<file path="config.mk">
export PLATFORM = ihp-sg13g2
export DESIGN_NAME = cam_ctrl
export DESIGN_NICKNAME = d
export VERILOG_FILES = /design/src/rtl/cam_pkg.sv /design/src/rtl/cam_ctrl.sv
export SDC_FILE = /design/constraint.sdc
export NUM_CORES = 1
export LEC_CHECK = 0
export BUFFER_PORTS_ARGS = -buffer_cell sg13g2_buf_2
export CORE_ASPECT_RATIO = 2
export CORE_MARGIN = 22
export CORE_UTILIZATION = 32
export CTS_CLUSTER_DIAMETER = 200
export DETAILED_ROUTE_END_ITERATION = 8
export PLACE_DENSITY = 0.59
export SLEW_MARGIN = 40
export SYNTH_ARGS = -nofsm -noshare
export SYNTH_HDL_FRONTEND = slang
export SYNTH_SLANG_ARGS = --single-unit
</file>
<file path="constraint.sdc">
create_clock -name clk_i -period 2.9 [get_ports clk_i]
set_input_delay 0.145 -clock clk_i [delete_from_list [all_inputs] [get_ports clk_i]]
set_output_delay 0.145 -clock clk_i [all_outputs]
set_load 0.05 [all_outputs]
</file>
<file path="src/rtl/cam_pkg.sv">
// rtl/cam_pkg.sv - shared enums for the CAM request front-end
package cam_pkg;

    typedef enum logic [1:0] {
        OP_LOOKUP = 2'd0,
        OP_INSERT = 2'd1,
        OP_READ   = 2'd2,
        OP_FLUSH  = 2'd3
    } op_e;

    typedef enum logic [1:0] {
        ST_HIT      = 2'd0,
        ST_MISS     = 2'd1,
        ST_INSERTED = 2'd2,
        ST_FULL     = 2'd3
    } status_e;

    typedef enum logic [2:0] {
        S_IDLE  = 3'd0,
        S_SRCH  = 3'd1,
        S_EVAL  = 3'd2,
        S_WRITE = 3'd3,
        S_RD    = 3'd4,
        S_RESP  = 3'd5
    } state_e;

endpackage

</file>
<file path="src/rtl/cam_ctrl.sv">
// rtl/cam_ctrl.sv - request sequencer and occupancy tracker in front of the cam block
module cam_ctrl
    import cam_pkg::*;
#(
    parameter int WIDTH      = 32,
    parameter int ADDR_WIDTH = 5,
    parameter int HEIGHT     = 32
) (
    input  logic                  clk_i,
    input  logic                  rst_i,
    input  logic                  req_valid_i,
    output logic                  req_ready_o,
    input  logic [1:0]            req_op_i,
    input  logic [WIDTH-1:0]      req_key_i,
    input  logic [ADDR_WIDTH-1:0] req_index_i,
    output logic                  rsp_valid_o,
    input  logic                  rsp_ready_i,
    output logic [1:0]            rsp_status_o,
    output logic [ADDR_WIDTH-1:0] rsp_index_o,
    output logic [WIDTH-1:0]      rsp_data_o,
    output logic                  cam_read_enable_o,
    output logic [ADDR_WIDTH-1:0] cam_read_index_o,
    output logic                  cam_write_enable_o,
    output logic [ADDR_WIDTH-1:0] cam_write_index_o,
    output logic [WIDTH-1:0]      cam_write_data_o,
    output logic                  cam_search_enable_o,
    output logic [WIDTH-1:0]      cam_search_data_o,
    input  logic                  cam_read_valid_i,
    input  logic [WIDTH-1:0]      cam_read_value_i,
    input  logic                  cam_search_valid_i,
    input  logic [ADDR_WIDTH-1:0] cam_search_index_i
);

    localparam logic [ADDR_WIDTH:0] FULL_COUNT = (ADDR_WIDTH + 1)'(HEIGHT);

    state_e                state_q, state_d;
    logic [ADDR_WIDTH:0]   count_q, count_d;
    op_e                   op_q;
    logic [WIDTH-1:0]      key_q;
    logic [ADDR_WIDTH-1:0] index_q;
    logic                  rd_issued_q, rd_issued_d;
    status_e               status_q, status_d;
    logic [ADDR_WIDTH-1:0] rsp_index_q, rsp_index_d;
    logic [WIDTH-1:0]      rsp_data_q, rsp_data_d;

    logic accept;
    logic search_hit;
    logic read_in_range;

    assign accept        = req_valid_i && req_ready_o;
    // Matches at or above the fill level are leftovers from before a flush.
    assign search_hit    = cam_search_valid_i && ({1'b0, cam_search_index_i} < count_q);
    assign read_in_range = {1'b0, index_q} < count_q;

    assign req_ready_o         = (state_q == S_IDLE) && !rst_i;
    assign rsp_valid_o         = (state_q == S_RESP);
    assign rsp_status_o        = status_q;
    assign rsp_index_o         = rsp_index_q;
    assign rsp_data_o          = rsp_data_q;
    assign cam_search_enable_o = (state_q == S_SRCH);
    assign cam_search_data_o   = key_q;
    assign cam_write_enable_o  = (state_q == S_WRITE);
    assign cam_write_index_o   = count_q[ADDR_WIDTH-1:0];
    assign cam_write_data_o    = key_q;
    assign cam_read_enable_o   = (state_q == S_RD) && read_in_range && !rd_issued_q;
    assign cam_read_index_o    = index_q;

    always_ff @(posedge clk_i) begin
        if (rst_i) begin
            state_q     <= S_IDLE;
            count_q     <= '0;
            op_q        <= OP_LOOKUP;
            key_q       <= '0;
            index_q     <= '0;
            rd_issued_q <= 1'b0;
            status_q    <= ST_HIT;
            rsp_index_q <= '0;
            rsp_data_q  <= '0;
        end else begin
            state_q     <= state_d;
            count_q     <= count_d;
            rd_issued_q <= rd_issued_d;
            status_q    <= status_d;
            rsp_index_q <= rsp_index_d;
            rsp_data_q  <= rsp_data_d;
            if (accept) begin
                op_q    <= op_e'(req_op_i);
                key_q   <= req_key_i;
                index_q <= req_index_i;
            end
        end
    end

    always_comb begin
        state_d     = state_q;
        count_d     = count_q;
        rd_issued_d = rd_issued_q;
        status_d    = status_q;
        rsp_index_d = rsp_index_q;
        rsp_data_d  = rsp_data_q;
        case (state_q)
            S_IDLE: begin
                if (accept) begin
                    case (op_e'(req_op_i))
                        OP_LOOKUP, OP_INSERT: state_d = S_SRCH;
                        OP_READ:              state_d = S_RD;
                        default: begin
                            count_d     = '0;
                            status_d    = ST_INSERTED;
                            rsp_index_d = '0;
                            rsp_data_d  = '0;
                            state_d     = S_RESP;
                        end
                    endcase
                end
            end
            S_SRCH: state_d = S_EVAL;
            S_EVAL: begin
                rsp_data_d  = '0;
                rsp_index_d = '0;
                state_d     = S_RESP;
                if (search_hit) begin
                    status_d    = ST_HIT;
                    rsp_index_d = cam_search_index_i;
                end else if (op_q == OP_LOOKUP) begin
                    status_d = ST_MISS;
                end else if (count_q < FULL_COUNT) begin
                    state_d = S_WRITE;
                end else begin
                    status_d = ST_FULL;
                end
            end
            S_WRITE: begin
                count_d     = count_q + 1'b1;
                status_d    = ST_INSERTED;
                rsp_index_d = count_q[ADDR_WIDTH-1:0];
                rsp_data_d  = '0;
                state_d     = S_RESP;
            end
            S_RD: begin
                // The read is issued once, then the wait for data is unbounded.
                if (!read_in_range) begin
                    status_d    = ST_MISS;
                    rsp_index_d = '0;
                    rsp_data_d  = '0;
                    state_d     = S_RESP;
                end else if (!rd_issued_q) begin
                    rd_issued_d = 1'b1;
                end else if (cam_read_valid_i) begin
                    rd_issued_d = 1'b0;
                    status_d    = ST_HIT;
                    rsp_index_d = index_q;
                    rsp_data_d  = cam_read_value_i;
                    state_d     = S_RESP;
                end
            end
            S_RESP: begin
                if (rsp_ready_i) state_d = S_IDLE;
            end
            default: state_d = S_IDLE;
        endcase
    end

endmodule

</file>
## Yosys cells after proc, flatten, opt, wreduce, memory -nomap -nowiden

Cells that the tools add are included.

- Bits in registers: 88
- Output and inout port bits: 118
- Word-level logic and storage cells: 85

- Add/sub/neg operators: 1
- Magnitude comparators: 3
- Eq/ne operators: 13
- Muxes and demuxes: 37
- Reduce and logical (&&, ||, !) cells: 22

Operators with widths:

| kind | number |
|---|---|
| 32-bit two-way mux | 5 |
| 32-bit one-hot mux with 3 select lines | 1 |
| 5-bit two-way mux | 6 |
| 3-bit two-way mux | 8 |
| 5-bit one-hot mux with 4 select lines | 1 |
| 3-bit one-hot mux with 6 select lines | 1 |
| 2-bit two-way mux | 8 |
| 5-bit by 6-bit < comparator with 1-bit output | 2 |
| 6-bit two-way mux | 2 |
| 6-bit one-hot mux with 2 select lines | 1 |
| 5-bit AND reduction | 2 |
| 2-bit one-hot mux with 4 select lines | 1 |
| 6-bit by 1-bit adder with 6-bit output, second input constant | 1 |
| 3-bit by 2-bit equality test with 1-bit output, second input constant | 2 |
| 3-bit equality test, second input constant | 2 |
| 6-bit < comparator, second input constant | 1 |
| 3-bit != test, second input constant | 2 |
| 3-bit one-hot mux with 2 select lines | 1 |
| 6-bit AND reduction | 1 |
| 1-bit logical AND | 5 |
| 2-bit logical NOT | 2 |
| 2-bit != test, second input constant | 2 |
| 4-bit != test, second input constant | 1 |
| 4-bit AND reduction | 1 |
| 14 further kinds | 17 |

## Longest topological paths before layout

Gate-level depths: netlist of the first run.

- Word-level depth: 5
- Gate-level depth with buffers: 8
- Mapped depth without buffers: 7

## Worst setup path after synthesis of the first run

Ideal clock, no wire load.

- Path kind: register -> register
- Start point: register index_q[2] (netlist: cam_read_index_o[2])
- End point: register rsp_data_q[10] (netlist: rsp_data_o[10])
- Setup time: 130 ps
- Data arrival time: 1241 ps
- Data required time: 2770 ps
- Setup slack: 1528 ps
- Cell stages (with the launch flop): 8
- Path buffers: 1
- Period minus slack after synthesis: 1372 ps
- Cells stage by stage: dfrbpq_1 > nand2b_1 > and3_1 > a221oi_1 > nor4_2 > buf_8 > nand2_2 > o21ai_1

- Cells in the longest elaborated chain, start to end: 3

Ends and longest elaborated chain:

| item | RTL line | RTL |
|---|---|---|
| start: declaration | cam_ctrl.sv:40 | `logic [ADDR_WIDTH-1:0] index_q;` |
| start signal: assignment | cam_ctrl.sv:89 | `index_q <= req_index_i;` |
| 5-bit by 6-bit < comparator with 1-bit output (*) | cam_ctrl.sv:53 | `assign read_in_range = {1'b0, index_q} < count_q;` |
| 3-bit != test (no source line) / 32-bit two-way mux (equally long branches) | - |  |
| 5-bit AND reduction (no source line) / 32-bit one-hot mux with 3 select lines (equally long branches) | - |  |
| end signal: assignment | cam_ctrl.sv:85 | `rsp_data_q <= rsp_data_d;` |
| end: declaration | cam_ctrl.sv:44 | `logic [WIDTH-1:0] rsp_data_q, rsp_data_d;` |

Mark *: on every way between the ends. The rest lies on a longest branch, timed or not.
A chain may end at the register's enable or synchronous reset.

## Worst setup path in the final report of the first run

- Start point: register count_q[2]
- End point: register rsp_data_q[19] (netlist: rsp_data_o[19])

- Cells in the longest elaborated chain, start to end: 3

Ends and longest elaborated chain:

| item | RTL line | RTL |
|---|---|---|
| start: declaration | cam_ctrl.sv:37 | `logic [ADDR_WIDTH:0] count_q, count_d;` |
| start signal: assignment | cam_ctrl.sv:81 | `count_q <= count_d;` |
| 5-bit by 6-bit < comparator with 1-bit output (*) | cam_ctrl.sv:53 |  |
| 3-bit != test (no source line) / 32-bit two-way mux (equally long branches) | - |  |
| 5-bit AND reduction (no source line) / 32-bit one-hot mux with 3 select lines (equally long branches) | - |  |

Marks and branches as above.

==> results of run 1 <==
worst paths after layout:
path | from | end | slack (ns) | cells past startpoint
worst max-delay path | count_q[2]$_SDFFE_PP0P_ | rsp_data_o[19]$_SDFFE_PP0P_ | 1.05 | 8
worst min register to register | rsp_data_o[26]$_SDFFE_PP0P_ | rsp_data_o[26]$_SDFFE_PP0P_ | 0.30 | 2
worst max register to register | count_q[2]$_SDFFE_PP0P_ | rsp_data_o[19]$_SDFFE_PP0P_ | 1.05 | 8
worst min-delay path | req_key_i[22] | cam_search_data_o[22]$_SDFFE_PP0P_ | 0.01 | 3
metrics by stage:
step	util, %	worst slack (ns)	hold WS [ns]	total power [W]
6_report	47.3	1.05	0.0147	0.00439
5_1_grt	47.3	0.920	0.000221	0.00456
4_1_cts	46.9	1.06	0.000329	0.00442
3_5_place_dp	41.5	1.08	0.292	0.00315
3_3_place_gp	41.5	1.14	0.286	0.00314
2_1_floorplan	-	1.53	0.204	0.00278
cells by family after synthesis:
family                 Yosys count  synth area share (%)
AO/OA/AOI/OAI                  134                  16.4
flip-flops                      88                  53.9
buffers and inverters          110                  10.3
other                            1                0.0907
AND/OR/NAND/NOR                187                  19.4
area by class of cell:
class                      count  share of cell area, %
inverter                      44                   2.07
clock inverter                 8                  0.377
sequential                    88                   37.3
timing repair buffer         276                   23.5
tie                           88                   5.53
clock buffer                  17                   6.48
multi-input combinational    321                   24.8
worst register-to-register path, stage delays in order, from the launching register on:
cell and delay [ns]:
dfrbpq_1 0.27, nand2b_1 0.14, and3_1 0.14, a221oi_1 0.17, nor4_2 0.41, buf_2 0.25, buf_1 0.20, nand2_1 0.09
o21ai_1 0.05
layer usage:
layer / vias up / share of wire, % / track usage, %
Metal1: 2296 / - / -
Metal2: 1954 / 50 / 17.5
Metal3: 103 / 48 / 11.9
Metal4: 0 / 2.4 / 0
Metal5: - / 0 / 0
cell usage after synthesis:
cell type	n	area [um2]
and2_1	8	72.6
tiehi	1	7.26
nand2b_2	1	14.5
and3_1	1	12.7
or2_1	3	27.2
nor2_2	2	21.8
nor2_1	11	79.8
a221oi_1	13	189
nand2_2	11	120
nand2_1	107	777
buf_8	6	142
nand2b_1	11	99.8
nand4_1	4	43.5
inv_1	44	240
nor2b_1	10	90.7
nor2b_2	1	12.7
a22oi_1	1	10.8
nor3_1	9	81.6
nand3b_1	3	38.1
a21oi_1	22	200
buf_2	4	36.3
dfrbpq_1	88	4310
nand3_1	4	36.3
buf_1	56	406
nor4_2	1	21.8
a21o_1	7	88.9
o21ai_1	91	826
sequential cells by signal (all words and copies together), names as in the netlist:
name	count
rsp_status_o	2
cam_search_data_o	32
rsp_index_o	5
cam_read_index_o	5
rsp_data_o	32
count_q	6
op_q	2
state_q	3
rd_issued_q	1
report_power, final:
part / switching (W) / internal (W) / total [W]
combinational: 0.000835 / 0.000349 / 0.00118
clock: 0.000390 / 0.000833 / 0.00122
sequential: 0.0000935 / 0.00189 / 0.00198
total: 0.00132 / 0.00307 / 0.00439
==> metrics.md, run 1 <==
| Metric | Value |
|---|---|
| Worst slew pin tran | `0.552 ns` |
| Max_cap viols | `0` |
| RSZ-0062 raised after global routing | `no` |
| Die ar. | `0.0417 mm2` |
| Yosys cell types | `27` |
| Layout Skew | `0.00480 ns` |
| Final estimated routing congestion in global placement | `0.613` |
| Synth Area per Inst | `15.4 um2` |
| Worst-path clk slew | `0.03 ns` |
| Hold crit path type | `input port to register` |
| F_max | `0.539 GHz` |
| Worst path arrival time | `2.01 ns` |
| # diodes | `0` |
| Crit path cell chain | `nand2b_1, and3_1, a221oi_1, nor4_2, buf_2, buf_1, nand2_1, o21ai_1` |
| Max-fanout violation count | `1` |
| CP Buf/Inv Count | `2` |
| Fraction of layout cells with a size suffix above 1 | `27.7%` |
| Core area | `0.0244 mm2` |
| Failing checks | `fanout limit` |
| Number of nets in the layout | `918` |
| PD cells | `380 mW/mm2` |
| Slew margin rel. | `78.0%` |
| Status | `finished, violations left` |
| TritonCTS clock tree | `built` |
| DR vias | `4353` |
| Type of the worst setup path | `register to register` |
| Design area | `0.0116 mm2` |
| Final period utilization | `63.9%` |
| Critical Path RT | `3.06 ns` |
| WL Metal2 | `11.2 mm` |
| CTS Hold Bufs | `31` |
| Synth-to-Final Area Change | `44.4%` |
| Initial Utilization | `32.8%` |
| Num tapcells | `0` |
| Post-Place Cells | `779` |
| Fin. Hold Viols | `0` |
| Syn Inst Count | `520` |
| Commonest non-fill, non-tap cell in the layout | `buf_2` |
| Number of synthesized register bits | `88` |
| Worst vdd ir | `5110 uV` |
| Register area | `0.00431 mm2` |
| IO Count | `200` |
| Type of origin of the critical path | `register` |
| Routed length on Metal4 | `530 um` |
| Max incr delay on CP | `0.41 ns` |
| Placed Area | `0.0101 mm2` |
| Mean number of vias per cell | `5.17` |
| Cts repair resizes | `0` |
| # clock sinks | `88` |
| Antenna violations before repair | `0` |
| Total grt overflow | `0` |
| Slew Limit Fails | `0` |
| Crit path capture type | `register` |
| CTS Buf Count | `17` |
| Area of the multi-input gates | `0.00286 mm2` |
| WL/cell | `26.6 um` |
| Die height | `268 um` |
| Critical path's top delay family | `simple AND/OR/NAND/NOR gates` |
| Iter 0 DRT Violations | `197` |
| Final min period | `1.85 ns` |
| ANT nets after route | `0` |
| Layout Cells excl Fill | `842` |
| Critical-path top delay cell | `nor4_2` |
| Synth Warn # | `1` |
| Clock Latency Late Sink | `0.30 ns` |
| Commonest cells after routing, fill and taps aside | `buf_2 (200), nand2_1 (107), o21ai_1 (91), dfrbpq_1 (88), tiehi (88)` |
| Drt total wl | `22.4 mm` |
| First-pass GRT wire length | `32.7 mm` |
| Total Neg Setup Slack | `0 ns` |
| # Post-CTS Setup Buffers | `0` |
| Metal3 Wirelength | `10.6 mm` |
| Number of global-route vias before repair | `4401` |
| Largest net degree at the start of global routing | `17` |
| Die W | `156 um` |
| CP Max Fanout | `8` |
| GRT Total Usage | `7.23%` |
| Port bufs | `199` |
| Remaining DRCs | `0` |
| Clk root buf | `buf_8` |
| Num rows | `58` |
| DR pass1 iterations | `4` |
| Sequential fraction of the synthesis area | `53.9%` |
| Fillers | `1471` |
| Detailed Place HPWL | `18.7 mm` |
| Setup Viol. Count Final | `0` |
| Synth Cell Area | `0.00801 mm2` |
| Leak | `875 nW` |
| CTS max path bufs | `2` |
| H-tree depth reported by CTS | `4` |
Note: power is estimated with default switching activity, not from simulation.
==> inputs of run 2 (changes only) <==
--- a/config.mk
+++ b/config.mk
@@ -11,7 +11,7 @@
 export CORE_UTILIZATION = 32
 export CTS_CLUSTER_DIAMETER = 200
 export DETAILED_ROUTE_END_ITERATION = 8
-export PLACE_DENSITY = 0.59
+export PLACE_DENSITY = 0.62
 export SLEW_MARGIN = 40
 export SYNTH_ARGS = -nofsm -noshare
 export SYNTH_HDL_FRONTEND = slang
==> constraint.sdc (replaced) <==
create_clock -name clk_i -period 1.5 [get_ports clk_i]
set_input_delay 0.075 -clock clk_i [delete_from_list [all_inputs] [get_ports clk_i]]
set_output_delay 0.075 -clock clk_i [all_outputs]
set_load 0.05 [all_outputs]
==> metrics.md, run 2 (synthesis gave the netlist of run 1 again) <==
| Metric | Value |
|---|---|
| DR pass1 iterations | `4 (unchanged)` |
| Failing checks | `fanout limit` |
| Crit path cell chain | `dlygate4sd3_1, buf_2, nor2b_1, and2_1, a221oi_1, o21ai_1, buf_8, buf_1, o21ai_1` |
| WL/cell | `25.0 um (-6.0%)` |
| Slew margin rel. | `88.9% (+11 points)` |
| Max-fanout violation count | `1 (unchanged)` |
| R2R cell count | `7 (-1)` |
| Drt total wl | `22.2 mm (-0.75%)` |
| Tot Pwr | `0.00857 W (+95%)` |
| CTS Buf Count | `17 (unchanged)` |
| Critical path's top delay family | `buffers and inverters` |
| # diodes | `0 (unchanged)` |
| CP Max Fanout | `8 (unchanged)` |
| Worst-path clk slew | `0.03 ns (about the same)` |
| Commonest cells after routing, fill and taps aside | `buf_2 (210), nand2_1 (107), o21ai_1 (91), tiehi (88), dfrbpq_1 (85)` |
| Fraction of layout cells with a size suffix above 1 | `28.3% (+0.67 points)` |
| Num rows | `58 (unchanged)` |
| CP Buf/Inv Count | `4 (+2)` |
| Num tapcells | `0 (unchanged)` |
| Type of the worst setup path | `input port to register` |
| DR vias | `4365 (+0.28%)` |
| Number of global-route vias before repair | `4671 (+6.1%)` |
| Die ar. | `0.0417 mm2 (unchanged)` |
| Core area | `0.0244 mm2 (unchanged)` |
| Reg-to-Reg End | `rsp_data_o[9]$_SDFFE_PP0P_` |
| Status | `finished, violations left` |
| Type of origin of the critical path | `input port` |
| Fillers | `1427 (-3.0%)` |
| Crit path capture type | `register` |
| Port bufs | `199 (unchanged)` |
| Final period utilization | `92.6%` |
| CP dominant cell by count | `o21ai_1` |
| Mean number of vias per cell | `4.91 (-5.0%)` |
| Total Neg Setup Slack | `0 ns (unchanged)` |
| Final estimated routing congestion in global placement | `0.599 (-2.2%)` |
| Leak | `841 nW (-3.8%)` |
| Worst hold path startpoint | `cam_search_index_i[2]` |
| # clock sinks | `88 (unchanged)` |
| Max incr delay on CP | `0.36 ns (-0.05 ns)` |
| First-pass GRT wire length | `33.1 mm (+1.3%)` |
| Clk root buf | `buf_8` |
| H-tree depth reported by CTS | `4 (unchanged)` |
| WHS Endpoint | `rsp_index_o[2]$_SDFFE_PP0P_` |
| Die W | `156 um (unchanged)` |
| Critical-path top delay cell | `dlygate4sd3_1` |
| Iter 0 DRT Violations | `186 (-5.6%)` |
| RSZ-0062 raised after global routing | `no` |
| TritonCTS clock tree | `built` |
| PD cells | `698 mW/mm2 (+84%)` |
| Largest net degree at the start of global routing | `17 (unchanged)` |
| Commonest non-fill, non-tap cell in the layout | `buf_2` |
| Worst slew pin tran | `0.279 ns (-0.273 ns)` |
| Antenna violations before repair | `0 (unchanged)` |
| Initial Utilization | `32.8% (unchanged)` |
| F_max | `0.720 GHz` |
| Layout Skew | `0.00605 ns (+0.00124 ns)` |
| ANT nets after route | `0 (unchanged)` |
| Cell count of the worst hold path | `3 (unchanged)` |
| Max_cap viols | `0 (unchanged)` |
| Slew Limit Fails | `0 (unchanged)` |
| Fin. Hold Viols | `0 (unchanged)` |
| Remaining DRCs | `0 (unchanged)` |
| Die height | `268 um (unchanged)` |
| GRT Total Usage | `7.25% (+0.021 points)` |
| Slack of the worst reg-to-reg path | `0.14 ns (-0.91 ns)` |
| IO Count | `200 (unchanged)` |
| Worst path arrival time | `1.56 ns (-0.45 ns)` |
| Worst vdd ir | `10200 uV (+100%)` |
| Reg-to-reg startpoint | `state_q[2]$_SDFFE_PP0P_` |
| Hold crit path type | `input port to register` |
| Clock Latency Late Sink | `0.30 ns (about the same)` |
| Final min period | `1.39 ns` |
| Critical Path RT | `1.67 ns (-1.39 ns)` |
| CTS max path bufs | `2 (unchanged)` |
| Setup Viol. Count Final | `0 (unchanged)` |
| Detailed Place HPWL | `17.5 mm (-6.5%)` |
| Synth-to-Final Area Change | `53.6%` |
| Total grt overflow | `0 (unchanged)` |
| Number of nets in the layout | `965 (+5.1%)` |
-- run 2: area by class of cell --
type                       count  area [um2]  share of cell area [%]
sequential                    88        4320                    35.1
timing repair buffer         323        3430                    27.9
multi-input combinational    321        2870                    23.3
clock buffer                  17         749                    6.10
tie                           88         639                    5.20
inverter                      44         241                    1.96
clock inverter                 8        43.5                   0.354
-- run 2: worst min-delay path, cell delays in order --
cell and delay [ns]:
buf_2 0.07, a221oi_1 0.07, a21oi_1 0.08
-- run 2: where the power goes --
| part | total, W | switching (W) | internal, W |
|---|---|---|---|
| clock | 0.00238 | 0.000772 | 0.00161 |
| combinational | 0.00237 | 0.00161 | 0.000766 |
| sequential | 0.00382 | 0.000168 | 0.00365 |
-- run 2: worst max path at each step --
| stage | start | end | slack, ns | depth (start not counted) |
|---|---|---|---|---|
| 2_1_floorplan | cam_read_index_o[2]$_SDFFE_PP0P_ | rsp_data_o[10]$_SDFFE_PP0P_ | 0.13 | 7 |
| 3_3_place_gp | count_q[1]$_SDFFE_PP0P_ | rsp_data_o[18]$_SDFFE_PP0P_ | 0.13 | 7 |
| 3_5_place_dp | count_q[1]$_SDFFE_PP0P_ | rsp_data_o[9]$_SDFFE_PP0P_ | 0.11 | 7 |
| 4_1_cts | count_q[3]$_SDFFE_PP0P_ | cam_read_enable_o | 0.02 | 6 |
| 5_1_grt | cam_read_index_o[4]$_SDFFE_PP0P_ | cam_read_enable_o | 0.01 | 6 |
| 6_report | req_valid_i | rsp_data_o[9]$_SDFFE_PP0P_ | 0.11 | 9 |
-- run 2: timing repair --
item | CTS | global route
resized for setup | 0 | 8
endpoints found under the hold margin | 72 | 0
setup buffers | 0 | 2
hold buffers | 72 | 0
endpoints found under the setup margin | 0 | 12
-- run 2: layer usage --
metal	global-route usage [%]	wire length (um)	up-vias
Metal5	0	0	-
Metal4	0	449	0
Metal3	12.0	10600	58
Metal2	17.5	11100	1928
Metal1	-	-	2379
-- run 2: stage by stage --
stage          hold WS (ns)  area [um2]  instances  util [%]  setup slack, ns
2_1_floorplan         0.134        8640        607         -            0.128
3_3_place_gp          0.234       10300        790      42.1            0.129
3_5_place_dp          0.237       10300        790      42.1            0.114
6_report             0.0634       12300        889      50.3            0.111
4_1_cts              0.0379       12300        887      50.2           0.0196
5_1_grt              0.0472       12300        889      50.3           0.0106
